The PDK used here is ASAP7 with modified .lib files: the timing, capacitance and power values were changed, while the .lef, .gds and wire RC files are unchanged. All results below are for the modified .lib, and differ from what the original PDK gives.

## src/rtl/line_fetch_pkg.sv

```systemverilog
// line_fetch_pkg: FSM state encoding and line geometry shared by the line fetch responder
package line_fetch_pkg;
  localparam int LINE_BYTES = 32;
  localparam int LINE_PIXELS = 8 * LINE_BYTES;
  typedef enum logic [2:0] {IDLE, REQ, WAIT, SHIFT, DONE} state_t;
endpackage

```

## src/rtl/line_fetch_responder_if.sv

```systemverilog
// line_fetch_responder_if: fetch handshake, RAM read port and line cache write port
//   slave  (responder): takes mem_addrin/mem_readstrobe/ram_rd_valid/ram_rd_data,
//                       drives mem_ready/ram_rd_req/ram_addr/cache_wren/cache_addrin/cache_in
//   master (environment): the mirror image
interface line_fetch_responder_if #(
  parameter int CACHE_AW = 9
) ();
  logic [15:0] mem_addrin;
  logic mem_readstrobe;
  logic mem_ready;
  logic ram_rd_req;
  logic [15:0] ram_addr;
  logic ram_rd_valid;
  logic [7:0] ram_rd_data;
  logic cache_wren;
  logic [CACHE_AW-1:0] cache_addrin;
  logic cache_in;
  modport slave (
    input mem_addrin, mem_readstrobe, ram_rd_valid, ram_rd_data,
    output mem_ready, ram_rd_req, ram_addr, cache_wren, cache_addrin, cache_in
  );
  modport master (
    output mem_addrin, mem_readstrobe, ram_rd_valid, ram_rd_data,
    input mem_ready, ram_rd_req, ram_addr, cache_wren, cache_addrin, cache_in
  );
endinterface

```

## src/rtl/byte_serializer.sv

```systemverilog
// byte_serializer: loads a byte and shifts it out MSB-first with bit index and last-bit flag
//   sys_clk/sys_rst: clock, sync active-high reset; load/din: capture byte; shift: advance one bit
//   bit_out: current bit (registered MSB); bit_idx: bits already emitted; done: emitting bit 7
module byte_serializer (
  input  logic       sys_clk,
  input  logic       sys_rst,
  input  logic       load,
  input  logic       shift,
  input  logic [7:0] din,
  output logic       bit_out,
  output logic [2:0] bit_idx,
  output logic       done
);
  logic [7:0] shreg;
  always_ff @(posedge sys_clk)
    if (sys_rst) begin
      shreg <= '0;
      bit_idx <= '0;
    end else if (load) begin
      shreg <= din;
      bit_idx <= '0;
    end else if (shift) begin
      shreg <= {shreg[6:0], 1'b0};
      bit_idx <= bit_idx + 3'd1;
    end
  assign bit_out = shreg[7];
  assign done = bit_idx == 3'd7;
endmodule

```

## src/rtl/line_fetch_responder.sv

```systemverilog
// line_fetch_responder: fetches one line of bytes from frame RAM and unpacks it MSB-first into the 1-bit line cache
//   sys_clk/sys_rst: clock, sync active-high reset
//   bus (slave): mem_addrin/mem_readstrobe/mem_ready fetch handshake, ram_rd_req/ram_addr/ram_rd_valid/ram_rd_data
//                RAM read port, cache_wren/cache_addrin/cache_in cache write port
module line_fetch_responder
  import line_fetch_pkg::*;
#(
  parameter int BYTES_PER_LINE = LINE_BYTES,
  parameter int CACHE_AW = $clog2(LINE_PIXELS) + 1
) (
  input logic sys_clk,
  input logic sys_rst,
  line_fetch_responder_if.slave bus
);
  localparam int BW = $clog2(BYTES_PER_LINE);
  localparam logic [BW-1:0] LAST = BW'(BYTES_PER_LINE - 1);
  state_t state;
  logic strobe_q;
  logic [15:0] base;
  logic [BW-1:0] byte_idx;
  logic [2:0] bit_idx;
  logic ser_bit, ser_done, accept, load, shift;
  // only a fresh rising edge starts a fill, so a strobe still high after completion cannot retrigger
  assign accept = state == IDLE && bus.mem_readstrobe && !strobe_q;
  assign load = state == WAIT && bus.ram_rd_valid;
  assign shift = state == SHIFT;
  byte_serializer u_ser (
    .sys_clk(sys_clk),
    .sys_rst(sys_rst),
    .load(load),
    .shift(shift),
    .din(bus.ram_rd_data),
    .bit_out(ser_bit),
    .bit_idx(bit_idx),
    .done(ser_done)
  );
  assign bus.cache_in = ser_bit;
  assign bus.cache_addrin = CACHE_AW'({byte_idx, bit_idx});
  always_ff @(posedge sys_clk)
    if (sys_rst) begin
      state <= IDLE;
      strobe_q <= 1'b0;
      base <= '0;
      byte_idx <= '0;
      bus.mem_ready <= 1'b1;
      bus.ram_rd_req <= 1'b0;
      bus.ram_addr <= '0;
      bus.cache_wren <= 1'b0;
    end else begin
      strobe_q <= bus.mem_readstrobe;
      bus.ram_rd_req <= 1'b0;
      case (state)
        IDLE: if (accept) begin
          base <= bus.mem_addrin;
          byte_idx <= '0;
          bus.mem_ready <= 1'b0;
          bus.ram_rd_req <= 1'b1;
          bus.ram_addr <= bus.mem_addrin;
          state <= REQ;
        end
        REQ: state <= WAIT;
        WAIT: if (bus.ram_rd_valid) begin
          bus.cache_wren <= 1'b1;
          state <= SHIFT;
        end
        SHIFT: if (ser_done) begin
          bus.cache_wren <= 1'b0;
          if (byte_idx == LAST) state <= DONE;
          else begin
            byte_idx <= byte_idx + BW'(1);
            bus.ram_rd_req <= 1'b1;
            bus.ram_addr <= base + 16'(byte_idx) + 16'd1;
            state <= REQ;
          end
        end
        DONE: begin
          bus.mem_ready <= 1'b1;
          state <= IDLE;
        end
        default: state <= IDLE;
      endcase
    end
endmodule

```

## src/flat_wrapper.sv

```systemverilog
// flat-port wrapper written by rule: the top's interface ports become plain ports
module line_fetch_responder_flat import line_fetch_pkg::*;
#(
  parameter int BYTES_PER_LINE = LINE_BYTES,
  parameter int CACHE_AW = $clog2(LINE_PIXELS) + 1
)
  (sys_clk, sys_rst, bus_mem_addrin, bus_mem_readstrobe, bus_ram_rd_valid, bus_ram_rd_data, bus_mem_ready, bus_ram_rd_req, bus_ram_addr, bus_cache_wren, bus_cache_addrin, bus_cache_in);
  line_fetch_responder_if #(.CACHE_AW(CACHE_AW)) bus_i ();
  input logic sys_clk;
  input logic sys_rst;
  input wire logic [$bits(bus_i.mem_addrin)-1:0] bus_mem_addrin;
  input wire logic [$bits(bus_i.mem_readstrobe)-1:0] bus_mem_readstrobe;
  input wire logic [$bits(bus_i.ram_rd_valid)-1:0] bus_ram_rd_valid;
  input wire logic [$bits(bus_i.ram_rd_data)-1:0] bus_ram_rd_data;
  output wire logic [$bits(bus_i.mem_ready)-1:0] bus_mem_ready;
  output wire logic [$bits(bus_i.ram_rd_req)-1:0] bus_ram_rd_req;
  output wire logic [$bits(bus_i.ram_addr)-1:0] bus_ram_addr;
  output wire logic [$bits(bus_i.cache_wren)-1:0] bus_cache_wren;
  output wire logic [$bits(bus_i.cache_addrin)-1:0] bus_cache_addrin;
  output wire logic [$bits(bus_i.cache_in)-1:0] bus_cache_in;
  assign bus_i.mem_addrin = bus_mem_addrin;
  assign bus_i.mem_readstrobe = bus_mem_readstrobe;
  assign bus_i.ram_rd_valid = bus_ram_rd_valid;
  assign bus_i.ram_rd_data = bus_ram_rd_data;
  assign bus_mem_ready = bus_i.mem_ready;
  assign bus_ram_rd_req = bus_i.ram_rd_req;
  assign bus_ram_addr = bus_i.ram_addr;
  assign bus_cache_wren = bus_i.cache_wren;
  assign bus_cache_addrin = bus_i.cache_addrin;
  assign bus_cache_in = bus_i.cache_in;
  line_fetch_responder #(.BYTES_PER_LINE(BYTES_PER_LINE), .CACHE_AW(CACHE_AW)) u_core (.sys_clk(sys_clk), .sys_rst(sys_rst), .bus(bus_i));
endmodule
```

## config.mk

```make
export PLATFORM = asap7
export DESIGN_NAME = line_fetch_responder_flat
export DESIGN_NICKNAME = d
export VERILOG_FILES = /design/src/rtl/line_fetch_pkg.sv /design/src/rtl/line_fetch_responder_if.sv /design/src/rtl/byte_serializer.sv /design/src/rtl/line_fetch_responder.sv /design/src/flat_wrapper.sv
export SDC_FILE = /design/constraint.sdc
export NUM_CORES = 1
export LEC_CHECK = 0
export BC_NLDM_LIB_FILES = /design/modified/asap7sc7p5t_AO_RVT_FF_nldm_211120.lib /design/modified/asap7sc7p5t_INVBUF_RVT_FF_nldm_220122.lib /design/modified/asap7sc7p5t_OA_RVT_FF_nldm_211120.lib /design/modified/asap7sc7p5t_SIMPLE_RVT_FF_nldm_211120.lib /design/modified/asap7sc7p5t_SEQ_RVT_FF_nldm_220123.lib
export BUFFER_PORTS_ARGS = -buffer_cell BUFx4_ASAP7_75t_R
export CORE_ASPECT_RATIO = 1.2
export CORE_UTILIZATION = 45
export CORNER = BC
export CTS_CLUSTER_DIAMETER = 10
export DETAILED_ROUTE_END_ITERATION = 6
export GPL_TIMING_DRIVEN = 0
export PLACE_DENSITY = 0.7
export SLEW_MARGIN = 15
export SYNTH_ARGS = -nofsm -noshare
export SYNTH_HDL_FRONTEND = slang
export SYNTH_SLANG_ARGS = --single-unit
```

## constraint.sdc

```tcl
# times in ps, capacitances in fF
create_clock -name sys_clk -period 304 [get_ports sys_clk]
set_clock_uncertainty 15 [all_clocks]
set_input_delay 15.2 -clock sys_clk [delete_from_list [all_inputs] [get_ports sys_clk]]
set_output_delay 15.2 -clock sys_clk [all_outputs]
set_load 2 [all_outputs]
```

## asap7_excerpts/config.mk

```make
# Some lines of asap7/config.mk
# A value set with ?= is a default, which the design's own settings replace.
export DONT_USE_CELLS          = *x1p*_ASAP7* *xp*_ASAP7*
export DONT_USE_CELLS          += SDF* ICG*
export MIN_ROUTING_LAYER       ?= M2
export MIN_CLK_ROUTING_LAYER   ?= M4
export MAX_ROUTING_LAYER       ?= M7
```

## asap7_excerpts/tech.lef

```lef
# Some lines of asap7/lef/asap7_tech_1x_201209.lef
LAYER M2
  TYPE ROUTING ;
  DIRECTION HORIZONTAL ;
  WIDTH 0.018 ;
  PITCH 0.045 0.036 ;
END M2
LAYER M3
  TYPE ROUTING ;
  DIRECTION VERTICAL ;
  PITCH 0.036 ;
  WIDTH 0.018 ;
END M3
LAYER M4
  TYPE ROUTING ;
  DIRECTION HORIZONTAL ;
  PITCH 0.048 ;
  WIDTH 0.024 ;
END M4
LAYER M5
  TYPE ROUTING ;
  DIRECTION VERTICAL ;
  PITCH 0.048 ;
  WIDTH 0.024 ;
END M5
LAYER M6
  TYPE ROUTING ;
  DIRECTION HORIZONTAL ;
  PITCH 0.064 ;
  WIDTH 0.032 ;
END M6
LAYER M7
  TYPE ROUTING ;
  DIRECTION VERTICAL ;
  PITCH 0.064 ;
  WIDTH 0.032 ;
  TYPE ROUTING ;
  DIRECTION VERTICAL ;
END M7
# Some lines of asap7/lef/asap7sc7p5t_28_R_1x_220121a.lef
SITE asap7sc7p5t
  CLASS CORE ;
  SIZE 0.054 BY 0.270 ;
END asap7sc7p5t
```

## asap7_excerpts/setRC.tcl

```tcl
# Some lines of asap7/setRC.tcl
# Resistance in kohm and capacitance in fF, per um of wire. Final timing uses extracted values instead.
set_layer_rc -layer M2 -resistance 4.62311E-02 -capacitance 1.84542E-01
set_layer_rc -layer M3 -resistance 3.63251E-02 -capacitance 1.53955E-01
set_layer_rc -layer M4 -resistance 2.03083E-02 -capacitance 1.89434E-01
set_layer_rc -layer M5 -resistance 1.93005E-02 -capacitance 1.71593E-01
set_layer_rc -layer M6 -resistance 1.18619E-02 -capacitance 1.76146E-01
set_layer_rc -layer M7 -resistance 1.25311E-02 -capacitance 1.47030E-01
set_wire_rc -signal -resistance 3.23151E-02 -capacitance 1.73323E-01
set_wire_rc -clock -resistance 5.13971E-02 -capacitance 1.44549E-01
```

## asap7_excerpts/modified/cells.lib

```liberty
/* modified .lib: these are not the original PDK's values */
/* Excerpt of the modified library that the flow read. It holds, for a selection of cell families,
   the type with the most total area after synthesis (run 1). Some cells of the worst setup path
   after synthesis (run 1) are included. Some of that path's arcs have their delay table, with only
   the index points near the path's slews and loads. Of an arc's conditions, only those that set its
   delay on the path are kept. The other tables are samples, cut to their first index points. Units
   and nominal conditions, the same in each file, are given once. Other cells, attributes and tables
   are omitted. */
/* /design/modified/asap7sc7p5t_AO_RVT_FF_nldm_211120.lib (modified) */
library (asap7sc7p5t_AO_RVT_FF_nldm_211120) {
  delay_model : table_lookup;
  capacitive_load_unit (1,ff);
  leakage_power_unit : "1pW";
  time_unit : "1ps";
  voltage_unit : "1V";
  input_threshold_pct_fall : 50;
  input_threshold_pct_rise : 50;
  nom_voltage : 0.77;
  output_threshold_pct_fall : 50;
  output_threshold_pct_rise : 50;
  slew_lower_threshold_pct_fall : 10;
  slew_lower_threshold_pct_rise : 10;
  slew_upper_threshold_pct_fall : 90;
  slew_upper_threshold_pct_rise : 90;
  lu_table_template (delay_template_7x7_x1) {
    variable_1 : input_net_transition;
    variable_2 : total_output_net_capacitance;
  }
  cell (AO21x1_ASAP7_75t_R) {
    area : 0.08748;
    leakage_power () {
      value : 136.145;
    }
    pin (Y) {
      direction : output;
      function : "(A1 * A2) + (B)";
    }
    pin (A1) {
      direction : input;
      capacitance : 0.74401;
      rise_capacitance : 0.74401;
      fall_capacitance : 0.733916;
    }
    pin (A2) {
      direction : input;
      capacitance : 0.761008;
      rise_capacitance : 0.761008;
      fall_capacitance : 0.760801;
    }
    pin (B) {
      direction : input;
      capacitance : 0.761356;
      rise_capacitance : 0.752182;
      fall_capacitance : 0.761356;
    }
  }
  cell (AO221x1_ASAP7_75t_R) {
    area : 0.1458;
    pin (Y) {
      direction : output;
      function : "(A1 * A2) + (B1 * B2) + (C)";
      timing () {
        related_pin : "A2";
        timing_sense : positive_unate;
        timing_type : combinational;
        when : "(A1 * !B1 * !B2 * !C)";
        cell_rise (delay_template_7x7_x1) {
          index_1 ("5, 10");
          index_2 ("0.72, 1.44, 2.88");
          values ( \
            "31.9725, 36.1315, 43.2287", \
            "33.524, 37.6759, 44.7855" \
          );
        }
      }
    }
    pin (A1) {
      direction : input;
      capacitance : 0.629278;
      rise_capacitance : 0.620256;
      fall_capacitance : 0.629278;
    }
    pin (A2) {
      direction : input;
      capacitance : 0.588254;
      rise_capacitance : 0.584842;
      fall_capacitance : 0.588254;
    }
    pin (B1) {
      direction : input;
      capacitance : 0.684522;
      rise_capacitance : 0.684505;
      fall_capacitance : 0.684522;
    }
    pin (B2) {
      direction : input;
      capacitance : 0.645103;
      rise_capacitance : 0.645103;
      fall_capacitance : 0.639013;
    }
    pin (C) {
      direction : input;
      capacitance : 0.641294;
      rise_capacitance : 0.632026;
      fall_capacitance : 0.641294;
    }
  }
}
/* /design/modified/asap7sc7p5t_INVBUF_RVT_FF_nldm_220122.lib (modified) */
library (asap7sc7p5t_INVBUF_RVT_FF_nldm_211120) {
  lu_table_template (delay_template_7x7_x1) {
    variable_1 : input_net_transition;
    variable_2 : total_output_net_capacitance;
  }
  cell (BUFx2_ASAP7_75t_R) {
    area : 0.0729;
    leakage_power () {
      value : 130.468;
    }
    pin (Y) {
      direction : output;
      function : "A";
      timing () {
        related_pin : "A";
        timing_sense : positive_unate;
        timing_type : combinational;
        cell_rise (delay_template_7x7_x1) {
          index_1 ("5, 10, 20");
          index_2 ("1.44, 2.88");
          values ( \
            "13.988, 16.5089", \
            "15.6688, 18.1833", \
            "18.6474, 21.1462" \
          );
        }
      }
    }
    pin (A) {
      direction : input;
      capacitance : 0.525108;
      rise_capacitance : 0.525108;
      fall_capacitance : 0.524802;
    }
  }
  cell (INVx1_ASAP7_75t_R) {
    area : 0.04374;
    leakage_power () {
      value : 75.0173;
    }
    pin (Y) {
      direction : output;
      function : "!A";
      timing () {
        related_pin : "A";
        timing_sense : negative_unate;
        timing_type : combinational;
        cell_rise (delay_template_7x7_x1) {
          index_1 ("10, 20, 40");
          index_2 ("2.88, 5.76");
          values ( \
            "17.4976, 28.061", \
            "22.3433, 32.9123", \
            "29.8026, 42.546" \
          );
        }
      }
    }
    pin (A) {
      direction : input;
      capacitance : 0.779436;
      rise_capacitance : 0.779393;
      fall_capacitance : 0.779436;
    }
  }
}
/* /design/modified/asap7sc7p5t_OA_RVT_FF_nldm_211120.lib (modified) */
library (asap7sc7p5t_OA_RVT_FF_nldm_211120) {
  lu_table_template (delay_template_7x7_x1) {
    variable_1 : input_net_transition;
    variable_2 : total_output_net_capacitance;
  }
  power_lut_template (power_template_7x7_x1) {
    variable_1 : input_transition_time;
    variable_2 : total_output_net_capacitance;
  }
  cell (OA211x2_ASAP7_75t_R) {
    area : 0.11664;
    leakage_power () {
      value : 263.688;
    }
    pin (Y) {
      direction : output;
      function : "(A1 * B * C) + (A2 * B * C)";
      timing () {
        related_pin : "A1";
        timing_sense : positive_unate;
        timing_type : combinational;
        cell_rise (delay_template_7x7_x1) {
          index_1 ("5, 10, 20");
          index_2 ("1.44, 2.88, 5.76");
          values ( \
            "28.0706, 32.2531, 39.161", \
            "30.1291, 34.1729, 41.114", \
            "34.0925, 38.2345, 45.1495" \
          );
        }
      }
      internal_power () {
        related_pin : "C";
        when : "(!A1 * A2 * B)";
        rise_power (power_template_7x7_x1) {
          index_1 ("5, 10, 20");
          index_2 ("1.44, 2.88");
          values ( \
            "0.222521, 0.228338", \
            "0.220458, 0.226078", \
            "0.217896, 0.222645" \
          );
        }
      }
    }
    pin (A1) {
      direction : input;
      capacitance : 0.703516;
      rise_capacitance : 0.697631;
      fall_capacitance : 0.703516;
    }
    pin (A2) {
      direction : input;
      capacitance : 0.741545;
      rise_capacitance : 0.741087;
      fall_capacitance : 0.741545;
    }
    pin (B) {
      direction : input;
      capacitance : 0.568122;
      rise_capacitance : 0.568122;
      fall_capacitance : 0.559378;
    }
    pin (C) {
      direction : input;
      capacitance : 0.581439;
      rise_capacitance : 0.581439;
      fall_capacitance : 0.570885;
    }
  }
}
/* /design/modified/asap7sc7p5t_SIMPLE_RVT_FF_nldm_211120.lib (modified) */
library (asap7sc7p5t_SIMPLE_RVT_FF_nldm_250407) {
  lu_table_template (delay_template_7x7) {
    variable_1 : input_net_transition;
    variable_2 : total_output_net_capacitance;
  }
  power_lut_template (power_template_7x7) {
    variable_1 : input_transition_time;
    variable_2 : total_output_net_capacitance;
  }
  cell (AND2x2_ASAP7_75t_R) {
    area : 0.08748;
    cell_leakage_power : 171.812;
    leakage_power () {
      value : 171.812;
    }
    pin (Y) {
      direction : output;
      function : "(A * B)";
      timing () {
        related_pin : "A";
        timing_sense : positive_unate;
        timing_type : combinational;
        cell_rise (delay_template_7x7) {
          index_1 ("5, 10");
          index_2 ("1.44, 2.88, 5.76");
          values ( \
            "24.4819, 28.6739, 35.9052", \
            "26.116, 30.304, 37.5257" \
          );
        }
      }
    }
    pin (A) {
      direction : input;
      capacitance : 0.588148;
      rise_capacitance : 0.588148;
      fall_capacitance : 0.576405;
    }
    pin (B) {
      direction : input;
      capacitance : 0.600091;
      rise_capacitance : 0.599185;
      fall_capacitance : 0.600091;
    }
  }
  cell (FAx1_ASAP7_75t_R) {
    area : 0.20412;
    pin (CON) {
      direction : output;
      function : "(!A * !B) + (!A * !CI) + (!B * !CI)";
      timing () {
        related_pin : "A";
        timing_sense : negative_unate;
        timing_type : combinational;
        when : "(!B * CI)";
        cell_fall (delay_template_7x7) {
          index_1 ("40, 80");
          index_2 ("1.44, 2.88");
          values ( \
            "19.3105, 25.4208", \
            "23.5045, 30.7234" \
          );
        }
      }
    }
    pin (SN) {
      direction : output;
      function : "(A * B * !CI) + (A * !B * CI) + (!A * B * CI) + (!A * !B * !CI)";
    }
    pin (A) {
      direction : input;
      capacitance : 1.85938;
      rise_capacitance : 1.85938;
      fall_capacitance : 1.85767;
    }
    pin (B) {
      direction : input;
      capacitance : 2.0402;
      rise_capacitance : 2.03723;
      fall_capacitance : 2.0402;
    }
    pin (CI) {
      direction : input;
      capacitance : 1.50267;
      rise_capacitance : 1.50063;
      fall_capacitance : 1.50267;
    }
  }
  cell (MAJx2_ASAP7_75t_R) {
    area : 0.13122;
    cell_leakage_power : 324.338;
    leakage_power () {
      value : 324.338;
    }
    pin (Y) {
      direction : output;
      function : "(A * B) + (A * C) + (B * C)";
    }
    pin (A) {
      direction : input;
      capacitance : 0.600681;
      rise_capacitance : 0.600681;
      fall_capacitance : 0.600403;
    }
    pin (B) {
      direction : input;
      capacitance : 1.13814;
      rise_capacitance : 1.12808;
      fall_capacitance : 1.13814;
    }
    pin (C) {
      direction : input;
      capacitance : 0.980125;
      rise_capacitance : 0.977804;
      fall_capacitance : 0.980125;
    }
  }
  cell (NAND2x1_ASAP7_75t_R) {
    area : 0.08748;
    cell_leakage_power : 211.036;
    leakage_power () {
      value : 211.036;
    }
    pin (Y) {
      direction : output;
      function : "(!A) + (!B)";
      timing () {
        related_pin : "A";
        timing_sense : negative_unate;
        timing_type : combinational;
        cell_rise (delay_template_7x7) {
          index_1 ("5, 10");
          index_2 ("0.72, 1.44, 2.88");
          values ( \
            "13.3385, 16.7824, 23.4768", \
            "16.1576, 19.6221, 26.3621" \
          );
        }
      }
      internal_power () {
        related_pin : "B";
        rise_power (power_template_7x7) {
          index_1 ("5, 10");
          index_2 ("0.72, 1.44");
          values ( \
            "0.240863, 0.263341", \
            "0.219681, 0.239183" \
          );
        }
      }
    }
    pin (A) {
      direction : input;
      capacitance : 0.927923;
      rise_capacitance : 0.927923;
      fall_capacitance : 0.898967;
    }
    pin (B) {
      direction : input;
      capacitance : 0.929273;
      rise_capacitance : 0.927888;
      fall_capacitance : 0.929273;
    }
  }
  cell (NOR2x1_ASAP7_75t_R) {
    area : 0.08748;
    cell_leakage_power : 74.7728;
    leakage_power () {
      value : 74.7728;
    }
    pin (Y) {
      direction : output;
      function : "(!A * !B)";
      timing () {
        related_pin : "A";
        timing_sense : negative_unate;
        timing_type : combinational;
        cell_rise (delay_template_7x7) {
          index_1 ("5, 10");
          index_2 ("0.72, 1.44");
          values ( \
            "6.45256, 8.24906", \
            "7.61158, 9.46542" \
          );
        }
      }
    }
    pin (A) {
      direction : input;
      capacitance : 1.34001;
      rise_capacitance : 1.29488;
      fall_capacitance : 1.34001;
    }
    pin (B) {
      direction : input;
      capacitance : 1.35815;
      rise_capacitance : 1.35815;
      fall_capacitance : 1.35574;
    }
  }
  cell (OR3x1_ASAP7_75t_R) {
    area : 0.08748;
    cell_leakage_power : 175.464;
    leakage_power () {
      value : 175.464;
    }
    pin (Y) {
      direction : output;
      function : "(A) + (B) + (C)";
    }
    pin (A) {
      direction : input;
      capacitance : 0.712528;
      rise_capacitance : 0.712528;
      fall_capacitance : 0.711189;
    }
    pin (B) {
      direction : input;
      capacitance : 0.668374;
      rise_capacitance : 0.655591;
      fall_capacitance : 0.668374;
    }
    pin (C) {
      direction : input;
      capacitance : 0.704432;
      rise_capacitance : 0.690148;
      fall_capacitance : 0.704432;
    }
  }
  cell (OR5x1_ASAP7_75t_R) {
    area : 0.11664;
    pin (Y) {
      direction : output;
      function : "(A) + (B) + (C) + (D) + (E)";
      timing () {
        related_pin : "D";
        timing_sense : positive_unate;
        timing_type : combinational;
        cell_fall (delay_template_7x7) {
          index_1 ("10, 20");
          index_2 ("0.72, 1.44");
          values ( \
            "37.6996, 41.448", \
            "39.6505, 43.3987" \
          );
        }
      }
    }
    pin (A) {
      direction : input;
      capacitance : 0.618401;
      rise_capacitance : 0.618401;
      fall_capacitance : 0.616325;
    }
    pin (B) {
      direction : input;
      capacitance : 0.569501;
      rise_capacitance : 0.557082;
      fall_capacitance : 0.569501;
    }
    pin (C) {
      direction : input;
      capacitance : 0.567317;
      rise_capacitance : 0.554294;
      fall_capacitance : 0.567317;
    }
    pin (D) {
      direction : input;
      capacitance : 0.567759;
      rise_capacitance : 0.553725;
      fall_capacitance : 0.567759;
    }
    pin (E) {
      direction : input;
      capacitance : 0.612197;
      rise_capacitance : 0.59727;
      fall_capacitance : 0.612197;
    }
  }
  cell (TIELOx1_ASAP7_75t_R) {
    area : 0.04374;
    cell_leakage_power : 2.92135;
    leakage_power () {
      value : 2.92135;
    }
    pin (L) {
      direction : output;
      function : "0";
    }
  }
  cell (XNOR2x2_ASAP7_75t_R) {
    area : 0.16038;
    cell_leakage_power : 202.218;
    leakage_power () {
      value : 202.218;
    }
    pin (Y) {
      direction : output;
      function : "(A * B) + (!A * !B)";
    }
    pin (A) {
      direction : input;
      capacitance : 1.02813;
      rise_capacitance : 1.02204;
      fall_capacitance : 1.02813;
    }
    pin (B) {
      direction : input;
      capacitance : 0.963623;
      rise_capacitance : 0.963623;
      fall_capacitance : 0.872306;
    }
  }
  cell (XOR2x2_ASAP7_75t_R) {
    area : 0.16038;
    pin (Y) {
      direction : output;
      function : "(A * !B) + (!A * B)";
      timing () {
        related_pin : "B";
        timing_sense : non_unate;
        timing_type : combinational;
        cell_rise (delay_template_7x7) {
          index_1 ("10, 20");
          index_2 ("1.44, 2.88");
          values ( \
            "34.7872, 38.3844", \
            "38.8427, 42.4367" \
          );
        }
      }
    }
    pin (A) {
      direction : input;
      capacitance : 0.946035;
      rise_capacitance : 0.872783;
      fall_capacitance : 0.946035;
    }
    pin (B) {
      direction : input;
      capacitance : 1.02765;
      rise_capacitance : 1.02765;
      fall_capacitance : 1.02144;
    }
  }
}
/* /design/modified/asap7sc7p5t_SEQ_RVT_FF_nldm_220123.lib (modified) */
library (asap7sc7p5t_SEQ_RVT_FF_nldm_220123) {
  lu_table_template (delay_template_7x7) {
    variable_1 : input_net_transition;
    variable_2 : total_output_net_capacitance;
  }
  power_lut_template (passive_power_template_7x1) {
    variable_1 : input_transition_time;
  }
  cell (DFFHQNx1_ASAP7_75t_R) {
    area : 0.2916;
    leakage_power () {
      value : 418.94;
    }
    pin (QN) {
      direction : output;
      function : "IQN";
      timing () {
        related_pin : "CLK";
        timing_sense : non_unate;
        timing_type : rising_edge;
        cell_fall (delay_template_7x7) {
          index_1 ("5, 10");
          index_2 ("2.88, 5.76, 11.52");
          values ( \
            "55.2821, 67.0659, 86.7201", \
            "57.3163, 69.0988, 88.7335" \
          );
        }
      }
    }
    pin (CLK) {
      direction : input;
      capacitance : 0.610752;
      rise_capacitance : 0.605415;
      fall_capacitance : 0.610752;
      internal_power () {
        when : "(!D * !QN)";
        fall_power (passive_power_template_7x1) {
          index_1 ("5, 10");
          values ( \
            "0.649645, 0.644401" \
          );
        }
      }
    }
    pin (D) {
      direction : input;
      capacitance : 0.726979;
      rise_capacitance : 0.726979;
      fall_capacitance : 0.72453;
    }
    ff (IQN,IQNN) {
      clocked_on : "CLK";
      next_state : "!D";
    }
  }
}
```

# results with the modified .lib
Cells and area after synthesis (run 1), for the excerpt's cell types
Instances and area: DFFHQNx1 (count 55, total area 16.038 sq um); NAND2x1 (count 31, total area 2.712 sq um); OA211x2 (count 23, total area 2.683 sq um); BUFx2 (count 24, total area 1.750 sq um); AND2x2 (count 19, total area 1.662 sq um); INVx1 (count 38, total area 1.662 sq um); AO21x1 (count 18, total area 1.575 sq um); XNOR2x2 (count 8, total area 1.283 sq um); XOR2x2 (count 7, total area 1.123 sq um); NOR2x1 (count 11, total area 0.962 sq um); AO221x1 (count 6, total area 0.875 sq um); OR3x1 (count 10, total area 0.875 sq um); MAJx2 (count 5, total area 0.656 sq um); OR5x1 (count 3, total area 0.350 sq um); FAx1 (count 1, total area 0.204 sq um); TIELOx1 (count 1, total area 0.044 sq um); other types (23) (count 92, total area 10.935 sq um); all cells (count 352, total area 45.388 sq um).

Cell delays on the worst setup path before layout (run 1)
OpenSTA, ideal clock, no wires.

Kind: register to register. Clock arrival at the launching flip-flop: 0.0 ps.

Arcs: DFFHQNx1 (pins CLK -> QN, transitions rise -> fall, slew at the input 0.0 ps, load capacitance 3.96 fF, cell delay 57.7 ps); INVx1 (pins A -> Y, transitions fall -> rise, slew at the input 39.6 ps, load capacitance 4.61 fF, cell delay 37.3 ps); FAx1 (pins A -> CON, transitions rise -> fall, slew at the input 49.1 ps, load capacitance 2.00 fF, cell delay 22.7 ps); MAJx2 (pins C -> Y, transitions fall -> fall, slew at the input 31.8 ps, load capacitance 0.98 fF, cell delay 23.3 ps); MAJx2 (pins C -> Y, transitions fall -> fall, slew at the input 7.3 ps, load capacitance 2.01 fF, cell delay 19.8 ps); MAJx2 (pins C -> Y, transitions fall -> fall, slew at the input 9.6 ps, load capacitance 4.68 fF, cell delay 24.4 ps); OR5x1 (pins D -> Y, transitions fall -> fall, slew at the input 15.8 ps, load capacitance 1.02 fF, cell delay 40.4 ps); XOR2x2 (pins B -> Y, transitions fall -> rise, slew at the input 16.0 ps, load capacitance 0.58 fF, cell delay 35.1 ps); AO221x1 (pins A2 -> Y, transitions rise -> rise, slew at the input 9.3 ps, load capacitance 0.73 fF, cell delay 33.3 ps).

Arrival: 294.0 ps. Data required time: 270.8 ps. Slack: -23.2 ps.

# results with the modified .lib
==> out/qor.txt, run 1 <==
Fin util -> 61.78%
Avg Inst Size Synth -> 0.1289 um2
Vias in the first global route -> 3478
Largest family of logic cells by synthesized area -> simple AND/OR/NAND/NOR gates
Initial Util -> 46.05%
Netlist cell types -> 39
DP Area -> 53.29 um2
DIE HEIGHT -> 13 um
Total wire length -> 1.007 mm
Power density over the cells -> 11690 nW/um2
Clock Sinks -> 55
Design area -> 60.89 um2
Tmin final -> 315.6 ps
Arr. time, crit path -> 338 ps
Fmax -> 3169 MHz
Setup repair after global routing missed its margin -> true
Placed Instances -> 486
Seq cells post-synth -> 55
Rel. slew slack -> 76.95%
Die width -> 11.17 um
Cell area after synthesis -> 45.39 um2
Max cap viols -> 0
Crit-path max FO -> 4
Initial drt markers -> 65
Hold Crit Depth -> 4
FP Rows -> 40
Clock Pin Slew Worst Setup and Hold Paths -> 27 ps
DRC Markers -> 0
Primary FF master, synth -> DFFHQNx1
Area fraction in compound gates after synthesis -> 22.84%
# nets final -> 514
Vias post-DR -> 3566
R2R depth -> 9
IO Count -> 57
Max-slew violations -> 0
Num CTS Buffers -> 5
H-tree levels -> 2
Via/cell ratio -> 6.300
Hpwl dp -> 699.5 um
Post-synthesis xor/xnor area fraction -> 6.071%
# diodes -> 0
DR WL/cell -> 1.779 um
Die area -> 145.2 um2
Port Buffer Count -> 54
Setup crit end kind -> register
YS warnings -> 1
Core area -> 98.56 um2
Period utilization -> 103.8%
Clk root buf -> BUFx4
Largest net degree at the start of global routing -> 17
Syn Inst Count -> 352
Final setup margin -> -11.57 ps
LEAKAGE -> 87.48 nW
Failing checks -> negative setup slack
Finish-stage setup viols -> 8
Post-synthesis simple-gate area fraction -> 24.38%
Status -> finished, violations left
Non-filler cells, final -> 566
Antenna-violating nets left -> 0
Syn-to-layout area delta -> 34.15%
Setup TNS -> -64.68 ps
Sequential share of the synthesized area -> 35.34%
Adder-Cell Fraction of Synth Area -> 1.895%
Worst Setup Start Kind -> register
GRT Total Usage -> 8.659%
Worst-case vdd ir drop -> 3645 uV
Final hold violation count -> 0
Asr flop ratio synth -> 0%
Gp weighted congestion -> 0.5643
CTS tree -> built
First-pass GRT wire length -> 1.613 mm
Setup CP Type -> register to register
Min-Delay Path Class -> input port to register
Bufs on Longest Clock Path -> 2
Syn_nets -> 381
Req. time, crit path -> 327 ps
Worst slack at placement -> -30.04 ps
Clock Latency Late Sink -> 49 ps
Worst Tran Pin Value -> 73.77 ps
1st-pass router iterations -> 4
Gr ovfl total -> 0
Layout cell share with drive strength beyond 1 -> 53.91%
==> final timing paths <==
path                             endpoint              startpoint  slack (ps)
setup / recovery  u_core.bus.ram_addr[10]      u_core.byte_idx[1]         -12
hold / removal            u_core.state[0]        bus_ram_rd_valid           2
setup reg to reg  u_core.bus.ram_addr[10]      u_core.byte_idx[1]         -12
hold reg to reg    u_core.bus.ram_addr[4]  u_core.bus.ram_addr[4]          49
==> cells in the final DEF (no fill, tap or decap), types with 9 or more instances in the layout <==
| master | count |
|---|---|
| AND2x2 | 18 |
| AND3x1 | 12 |
| AO21x1 | 18 |
| AOI211x1 | 9 |
| BUFx2 | 57 |
| BUFx3 | 40 |
| BUFx4 | 59 |
| DFFHQNx1 | 53 |
| INVx1 | 36 |
| NAND2x1 | 30 |
| NOR2x1 | 10 |
| OA211x2 | 23 |
| OA21x2 | 11 |
| OR3x1 | 9 |
==> synth_stat cells (3+ instances only) <==
library cell,count,area share (%)
OAI21x1,8,2.1
OR2x2,6,1.2
AND3x1,12,2.3
BUFx3,5,0.96
DFFHQNx1,55,35
NAND2x1,31,6.0
MAJx2,5,1.4
OR5x1,3,0.77
INVx1,38,3.7
AOI211x1,9,3.5
AO21x1,18,3.5
AND4x1,8,1.8
OR3x1,10,1.9
OR4x1,7,1.6
BUFx2,24,3.9
AND2x2,19,3.7
AOI21x1,7,1.8
AO221x1,6,1.9
NOR2x1,11,2.1
XOR2x2,7,2.5
OA211x2,23,5.9
XNOR2x2,8,2.8
OA21x2,11,2.5
==> timing repair <==
item / in CTS / in global routing
hold endpoints to repair: 29 / 0
hold buffers: 38 / 0
pin swaps: 22 / 17
setup buffers: 13 / 21
setup endpoints to repair: 26 / 25
cloned: 0 / 1
gates resized for setup: 7 / 13
==> cell type report <==
class | instances | area [um2]
Clock buffer | 7 | 1.181
Fill cell | 540 | 37.67
Sequential cell | 55 | 16.07
Inverter | 38 | 1.706
Multi-Input combinational cell | 226 | 25.25
Buffer | 32 | 2.901
Tie cell | 1 | 0.04374
Timing Repair Buffer | 126 | 11.34
Clock inverter | 1 | 0.05832
Tap cell | 80 | 2.333
==> per-stage QoR <==
stage / total power (W) / hold WS [ps]
after floorplan: 0.0004518 / 7.460
after global placement: 0.0004961 / 30.33
after detailed placement: 0.0004975 / 30.93
after CTS: 0.0007003 / 1.900
after global routing: 0.0007303 / 3.215
final: 0.0007115 / 1.972
==> cell families (layout without fill, tap and decap cells) <==
| group | count (synthesis) | after routing |
|---|---|---|
| fa+ha+maj | 6 | 6 |
| buf+inv | 70 | 204 |
| compound gates | 87 | 87 |
| flops | 55 | 55 |
| xor+xnor | 17 | 17 |
| other cells | 1 | 1 |
| simple gates | 116 | 116 |
==> sequential cells by signal (all words and copies together), names as in the netlist <==
register and flops:
u_core.base 16, u_core.state 3, u_core.u_ser.bit_idx 3, u_core.bus.mem_ready 1, u_core.byte_idx 5, u_core.strobe_q 1, u_core.u_ser.shreg 8, u_core.bus.ram_rd_req 1
u_core.bus.cache_wren 1, u_core.bus.ram_addr 16
==> routing by layer <==
layer | vias up | track usage, % | wire length [um]
M1 | 1454 | - | -
M2 | 1910 | 17.30 | 354
M3 | 162 | 19.83 | 544
M5 | 2 | 2.082 | 31
M4 | 38 | 2.463 | 77
M6 | 0 | 0 | 0
M7 | - | 0 | 0
==> critical path, cell delays in order (launching register included) <==
cell and delay [ps]:
DFFHQNx2 65, BUFx3 21, INVx3 9, FAx1 18, MAJx2 23, MAJx2 18
MAJx2 22, OR5x1 41, XOR2x2 36, AO221x1 34
==> power by group <==
part           internal (W)  total [W]  switching, W  leakage, nW
logic              0.000115   0.000223      0.000108         60.7
registers          0.000274   0.000291     0.0000164         25.1
clock network     0.0000962   0.000197      0.000101         1.67
Note: power is estimated with default switching activity, not from simulation.
==> run 2, diff against run 1 <==
--- a/config.mk
+++ b/config.mk
@@ -9,5 +9,8 @@
 export BUFFER_PORTS_ARGS = -buffer_cell BUFx4_ASAP7_75t_R
+export CELL_PAD_IN_SITES_DETAIL_PLACEMENT = 0
+export CELL_PAD_IN_SITES_GLOBAL_PLACEMENT = 1
 export CORE_ASPECT_RATIO = 1.2
-export CORE_UTILIZATION = 45
+export CORE_UTILIZATION = 42
 export CORNER = BC
+export CTS_BUF_LIST = BUFx8_ASAP7_75t_R
 export CTS_CLUSTER_DIAMETER = 10
@@ -15,3 +18,3 @@
 export GPL_TIMING_DRIVEN = 0
-export PLACE_DENSITY = 0.7
+export PLACE_DENSITY_LB_ADDON = 0.1
 export SLEW_MARGIN = 15
==> constraint.sdc (replaced) <==
# times in ps, capacitances in fF
create_clock -name sys_clk -period 304 [get_ports sys_clk]
set_clock_uncertainty 15 [all_clocks]
set_input_delay 45.6 -clock sys_clk [delete_from_list [all_inputs] [get_ports sys_clk]]
set_output_delay 45.6 -clock sys_clk [all_outputs]
set_load 2 [all_outputs]
# results with the modified .lib
==> run 2 against run 1 <==
Utilization fell by 5.8 points. Non-clock buffer count down 31. Critical path type unchanged. Critical endpoint is now u_core.bus.ram_addr[15]. Combinational power hardly changed. The run still ends with negative setup slack unresolved. First-iteration DRC count decreased by 62%. Clock-buffer cell count decreased by 2. Final cell count fell by 5.1%.
==> out/qor.txt, run 2 (same netlist as run 1, synthesis figures left out) <==
LEAKAGE -> 85.68 nW (-2.1%)
Status -> finished, violations left
Port Buffer Count -> 54 (unchanged)
Initial drt markers -> 25 (-62%)
Max-slew violations -> 0 (unchanged)
Die area -> 153.8 um2 (+5.9%)
GRT Total Usage -> 8.066% (-0.59 points)
Bufs on Longest Clock Path -> 2 (unchanged)
Via/cell ratio -> 6.395 (+1.5%)
Worst Setup Start Kind -> register
Finish-stage setup viols -> 5 (-3)
FP Rows -> 41 (+2.5%)
Rel. slew slack -> 75.52% (-1.4 points)
Initial Util -> 43.39% (-2.7 points)
Gp weighted congestion -> 0.5572 (-1.3%)
Worst-case vdd ir drop -> 4067 uV (+12%)
Top flop regs -> u_core.base: 16 flops, u_core.bus.ram_addr: 16 flops, u_core.u_ser.shreg: 8 flops
Syn-to-layout area delta -> 29.10%
Largest net degree at the start of global routing -> 17 (unchanged)
Core area -> 104.6 um2 (+6.1%)
Setup crit end kind -> register
Arr. time, crit path -> 330 ps (-8 ps)
Setup repair after global routing missed its margin -> true
Critical path depth -> 6 (-3)
Worst slack at placement -> -31.64 ps (-1.599 ps)
Hpwl dp -> 717.9 um (+2.6%)
Tmin final -> 314.6 ps (-1.015 ps)
Power density over the cells -> 11670 nW/um2 (-0.14%)
IO Count -> 57 (unchanged)
Worst Path Buf+Inv -> 0 (-2)
CP max-delay cell -> DFFHQNx2
Critical Path Source -> u_core.byte_idx[1]
Min-Delay Path Class -> input port to register
DIE HEIGHT -> 13.39 um (+3.0%)
Post-CTS Hold Buffers -> 0 (-100%)
Clock Pin Slew Worst Setup and Hold Paths -> 18 ps (-9 ps)
Hold Crit Depth -> 2 (-2)
Clk root buf -> BUFx8
Final hold violation count -> 0 (unchanged)
Clock Latency Late Sink -> 43 ps (-7 ps)
CP max stage delay -> 65 ps (about the same)
Vias in the first global route -> 3267 (-6.1%)
Req. time, crit path -> 320 ps (-7 ps)
# nets final -> 483 (-6.0%)
DP Area -> 53.35 um2 (+0.11%)
Reg-to-reg setup timing slack -> -11 ps (about the same)
Reg2reg start -> u_core.byte_idx[1]
H-tree levels -> 2 (unchanged)
# diodes -> 0 (unchanged)
CP top delay family -> compound AO/OA/AOI/OAI gates
Layout cell share with drive strength beyond 1 -> 49.67% (-4.2 points)
Pwr Total -> 0.0006838 W (-3.9%)
Die width -> 11.49 um (+2.9%)
Num CTS Buffers -> 5 (unchanged)
Fmax -> 3179 MHz (+0.32%)
Setup CP Type -> register to register
Fin util -> 56.01% (-5.8 points)
DR WL/cell -> 1.883 um (+5.8%)
Crit-path max FO -> 7 (+3)
Design area -> 58.60 um2 (-3.8%)
R2r endpoint -> u_core.bus.ram_addr[15]
Gr ovfl total -> 0 (unchanged)
First-pass GRT wire length -> 1.579 mm (-2.1%)
Hold Path End -> u_core.strobe_q
Most frequent cells in the layout -> 54 x BUFx4, 54 x DFFHQNx1, 46 x BUFx3
Worst Tran Pin Value -> 78.33 ps (+4.558 ps)
DRC Markers -> 0 (unchanged)
CTS tree -> built
R2R depth -> 6 (-3)
CP cell instances -> OA211x2 -> AO211x2 -> OA21x2 -> OR4x2 -> XOR2x2 -> AO22x2
Max cap viols -> 0 (unchanged)
Total wire length -> 1.011 mm (+0.40%)
Period utilization -> 103.5% (-0.33 points)
Clock Sinks -> 55 (unchanged)
Hold_sp -> bus_mem_readstrobe
Failing checks -> negative setup slack
Vias post-DR -> 3434 (-3.7%)
Antenna-violating nets left -> 0 (unchanged)
Final setup margin -> -10.55 ps (+1.015 ps)
1st-pass router iterations -> 3 (-1)
## run 2: cell types whose count changed in the layout (fill, tap and decap cells not counted), sizes merged
cell and change:
BUF -33, INV +2
## run 2: worst max-delay path by stage
stage,to,slack (ps)
after floorplan,u_core.bus.ram_addr[15],-19
after global placement,u_core.bus.ram_addr[15],-30
after detailed placement,u_core.bus.ram_addr[15],-32
after CTS,u_core.bus.ram_addr[15],-10
after global routing,u_core.bus.ram_addr[15],-15
final,u_core.bus.ram_addr[15],-11
## run 2: through the flow
| stage | hold slack [ps] | setup TNS, ps | instances |
|---|---|---|---|
| finish | 13.35 | -33.23 | 537 |
| floorplan | 37.86 | -60.33 | 352 |
| detailed placement | 47.37 | -314.9 | 488 |
| global placement | 47.04 | -313.5 | 488 |
| global route | 11.61 | -70.12 | 537 |
| CTS | 13.11 | -26.36 | 513 |
## run 2: routing by layer
layer,global-route usage (%),wire length [um],vias to the layer above
M1,-,-,1391
M2,16.10,371,1823
M3,17.74,525,182
M4,2.341,77,38
M5,2.881,36,0
M6,0,0,0
M7,0,0,-
## run 2: worst reg2reg max path, stage delays in order, from the launching register on
cell	delay, ps
DFFHQNx2	65
OA211x2	50
AO211x2	32
OA21x2	38
OR4x2	42
XOR2x2	34
AO22x2	27
## run 2: layout make-up
| cell class | count | area [um2] |
|---|---|---|
| Sequential cell | 55 | 16.05 |
| Tie cell | 1 | 0.04374 |
| Buffer | 32 | 2.858 |
| Clock inverter | 3 | 0.1604 |
| Inverter | 38 | 1.706 |
| Timing Repair Buffer | 95 | 9.273 |
| Tap cell | 82 | 2.391 |
| Fill cell | 620 | 46.01 |
| Clock buffer | 5 | 0.8748 |
| Multi-Input combinational cell | 226 | 25.24 |
## run 2: where the power goes
part	leakage [nW]	switching, W	total, W	internal (W)
registers	25.0	0.0000157	0.000291	0.000275
clock network	1.33	0.000103	0.000173	0.0000701
logic	59.3	0.000107	0.000220	0.000113
total	85.7	0.000226	0.000684	0.000458
## run 2: repair_timing
action / CTS / global route
pin swaps: 19 / 21
gates cloned: 0 / 0
gates resized for setup: 8 / 7
endpoints found under the setup margin: 26 / 21
setup buffers: 17 / 24
==> run 3, diff against run 2 <==
PLACE_DENSITY = 0.84   (was not set)
PLACE_DENSITY_LB_ADDON = not set   (was 0.1)
# results with the modified .lib
==> run 3 against run 2 <==
Highest routed layer unchanged. Clock-buffer cell count stayed put. Final cell count down 3.2%. Wire length down 4.7%. Flip-flop and latch count unchanged. First-iteration DRC count rose to 4.7 times the previous value. Total power is 1.1% lower. Worst hold slack got worse by 0.24 ps. Sequential power hardly changed. The flow still finishes with violations (negative setup slack). Global-route usage is 0.33 points lower.
==> out/qor.txt, run 3 (same netlist as run 1, synthesis figures left out) <==
Status -> finished, violations left
Failing checks -> negative setup slack
Bufs on Longest Clock Path -> 2 (unchanged)
# nets final -> 466 (-3.5%)
1st-pass router iterations -> 4 (+1)
Worst Path Buf+Inv -> 0 (unchanged)
Switching part of the total -> 33.32% (+0.34 points)
GRT Total Usage -> 7.732% (-0.33 points)
LEAKAGE -> 82.67 nW (-3.5%)
DR WL/cell -> 1.852 um (-1.6%)
Max cap viols -> 0 (unchanged)
Die area -> 153.8 um2 (unchanged)
Fmax -> 3208 MHz (+0.92%)
First-pass GRT wire length -> 1.536 mm (-2.7%)
DRC Markers -> 0 (unchanged)
CP max stage delay -> 63 ps (-2 ps)
CP cell instances -> OA211x2 -> AO211x2 -> OA21x2 -> OR4x2 -> XOR2x2 -> AO22x2
Clock Pin Slew Worst Setup and Hold Paths -> 19 ps (about the same)
Worst Setup Start Kind -> register
CP top delay family -> compound AO/OA/AOI/OAI gates
IO Count -> 57 (unchanged)
Worst slack at placement -> -31.26 ps (+0.3729 ps)
Tmin final -> 311.7 ps (-2.868 ps)
Rel. slew slack -> 76.66% (+1.1 points)
Top flop regs -> u_core.base: 16 flops, u_core.bus.ram_addr: 16 flops, u_core.u_ser.shreg: 8 flops
Logic pwr share -> 31.1% (-1.1 points)
CTS tree -> built
Gr ovfl total -> 0 (unchanged)
Non-filler cells, final -> 520 (-3.2%)
Crit-path max FO -> 6 (-1)
Worst-case vdd ir drop -> 4357 uV (+7.1%)
P_sw -> 0.0002254 W (about the same)
Worst Tran Pin Value -> 74.68 ps (-3.650 ps)
Period utilization -> 102.5% (-0.94 points)
H-tree levels -> 2 (unchanged)
Final setup margin -> -7.686 ps (+2.868 ps)
Port Buffer Count -> 54 (unchanged)
Setup CP Type -> register to register
Design area -> 57.01 um2 (-2.7%)
Antenna-violating nets left -> 0 (unchanged)
Clock Sinks -> 55 (unchanged)
DIE HEIGHT -> 13.39 um (unchanged)
Via/cell ratio -> 6.456 (+0.95%)
Most frequent cells in the layout -> 54 x BUFx4, 54 x DFFHQNx1, 36 x INVx1
Clk root buf -> BUFx8
Vias in the first global route -> 3217 (-1.5%)
Vias post-DR -> 3357 (-2.2%)
Final hold violation count -> 0 (unchanged)
Post-CTS Hold Buffers -> 0 (unchanged)
Num CTS Buffers -> 5 (unchanged)
Min-Delay Path Class -> input port to register
Placed Instances -> 488 (unchanged)
Req. time, crit path -> 321 ps (about the same)
Clk pwr share -> 25.9% (+0.6 points)
Max-slew violations -> 0 (unchanged)
# diodes -> 0 (unchanged)
Filler instances -> 580 (-6.5%)
DP Area -> 53.35 um2 (unchanged)
Initial Util -> 43.39% (unchanged)
Finish-stage setup viols -> 5 (unchanged)
Setup TNS -> -23.07 ps (+10.15 ps)
CP max-delay cell -> DFFHQNx1
Setup crit end kind -> register
Syn-to-layout area delta -> 25.60%
Initial drt markers -> 117 (+370%)
Die width -> 11.49 um (unchanged)
Setup repair after global routing missed its margin -> true
Total wire length -> 963 um (-4.7%)
Gp weighted congestion -> 0.5547 (-0.45%)
Flop pwr share -> 43.1% (+0.6 points)
Layout cell share with drive strength beyond 1 -> 48.40% (-1.3 points)
Arr. time, crit path -> 328 ps (-2 ps)
Pwr Total -> 0.0006763 W (-1.1%)
FP Rows -> 41 (unchanged)
Largest net degree at the start of global routing -> 17 (unchanged)
Int Power -> 0.0004509 W (-1.6%)
Clock Latency Late Sink -> 43 ps (about the same)
Core area -> 104.6 um2 (unchanged)
Hpwl dp -> 697.1 um (-2.9%)
Power density over the cells -> 11860 nW/um2 (+1.7%)
[run 3: final cells by class]
class | instances | area, um2 | area share [%]
Inverter | 38 | 1.691 | 2.967
Clock inverter | 3 | 0.1895 | 0.3325
Timing Repair Buffer | 78 | 7.669 | 13.45
Tap cell | 82 | 2.391 | 4.194
Multi-Input combinational cell | 226 | 25.24 | 44.27
Sequential cell | 55 | 16.05 | 28.16
Tie cell | 1 | 0.04374 | 0.07673
Clock buffer | 5 | 0.8748 | 1.535
Buffer | 32 | 2.858 | 5.013
[run 3: routing by layer]
layer,GRT usage (%),wire length (um),vias to the layer above
M5,2.316,28,0
M2,16.67,373,1823
M4,2.058,62,32
M7,0,0,-
M1,-,-,1356
M3,16.43,498,146
M6,0,0,0
[run 3: final timing paths]
path                           from                      end  slack, ps  cells after the start
max                  u_core.base[0]  u_core.bus.ram_addr[15]         -8                      6
min              bus_mem_readstrobe          u_core.strobe_q         13                      2
max reg2reg          u_core.base[0]  u_core.bus.ram_addr[15]         -8                      6
min reg2reg  u_core.bus.ram_addr[4]   u_core.bus.ram_addr[4]         47                      1
[run 3: what timing repair did]
item / CTS / global route
pin swaps: 15 / 10
hold endpoints to repair: 0 / 0
gates resized for setup: 9 / 5
endpoints found under the setup margin: 25 / 25
setup buffers: 14 / 10
cloned: 0 / 0
[run 3: metrics by stage]
step                      hold slack [ps]  util (%)
final                               13.10     54.49
after global routing                12.37     54.49
after CTS                           12.79     53.52
after detailed placement            47.37     51.00
after global placement              46.72     51.00
after floorplan                     37.86         -
[run 3: power groups by stage]
stage	clock network (W)	logic [W]	registers (W)
after floorplan	0	0.000153	0.000298
after global placement	0	0.000196	0.000300
after detailed placement	0	0.000197	0.000300
after CTS	0.000175	0.000204	0.000292
after global routing	0.000182	0.000219	0.000293
final	0.000175	0.000210	0.000291
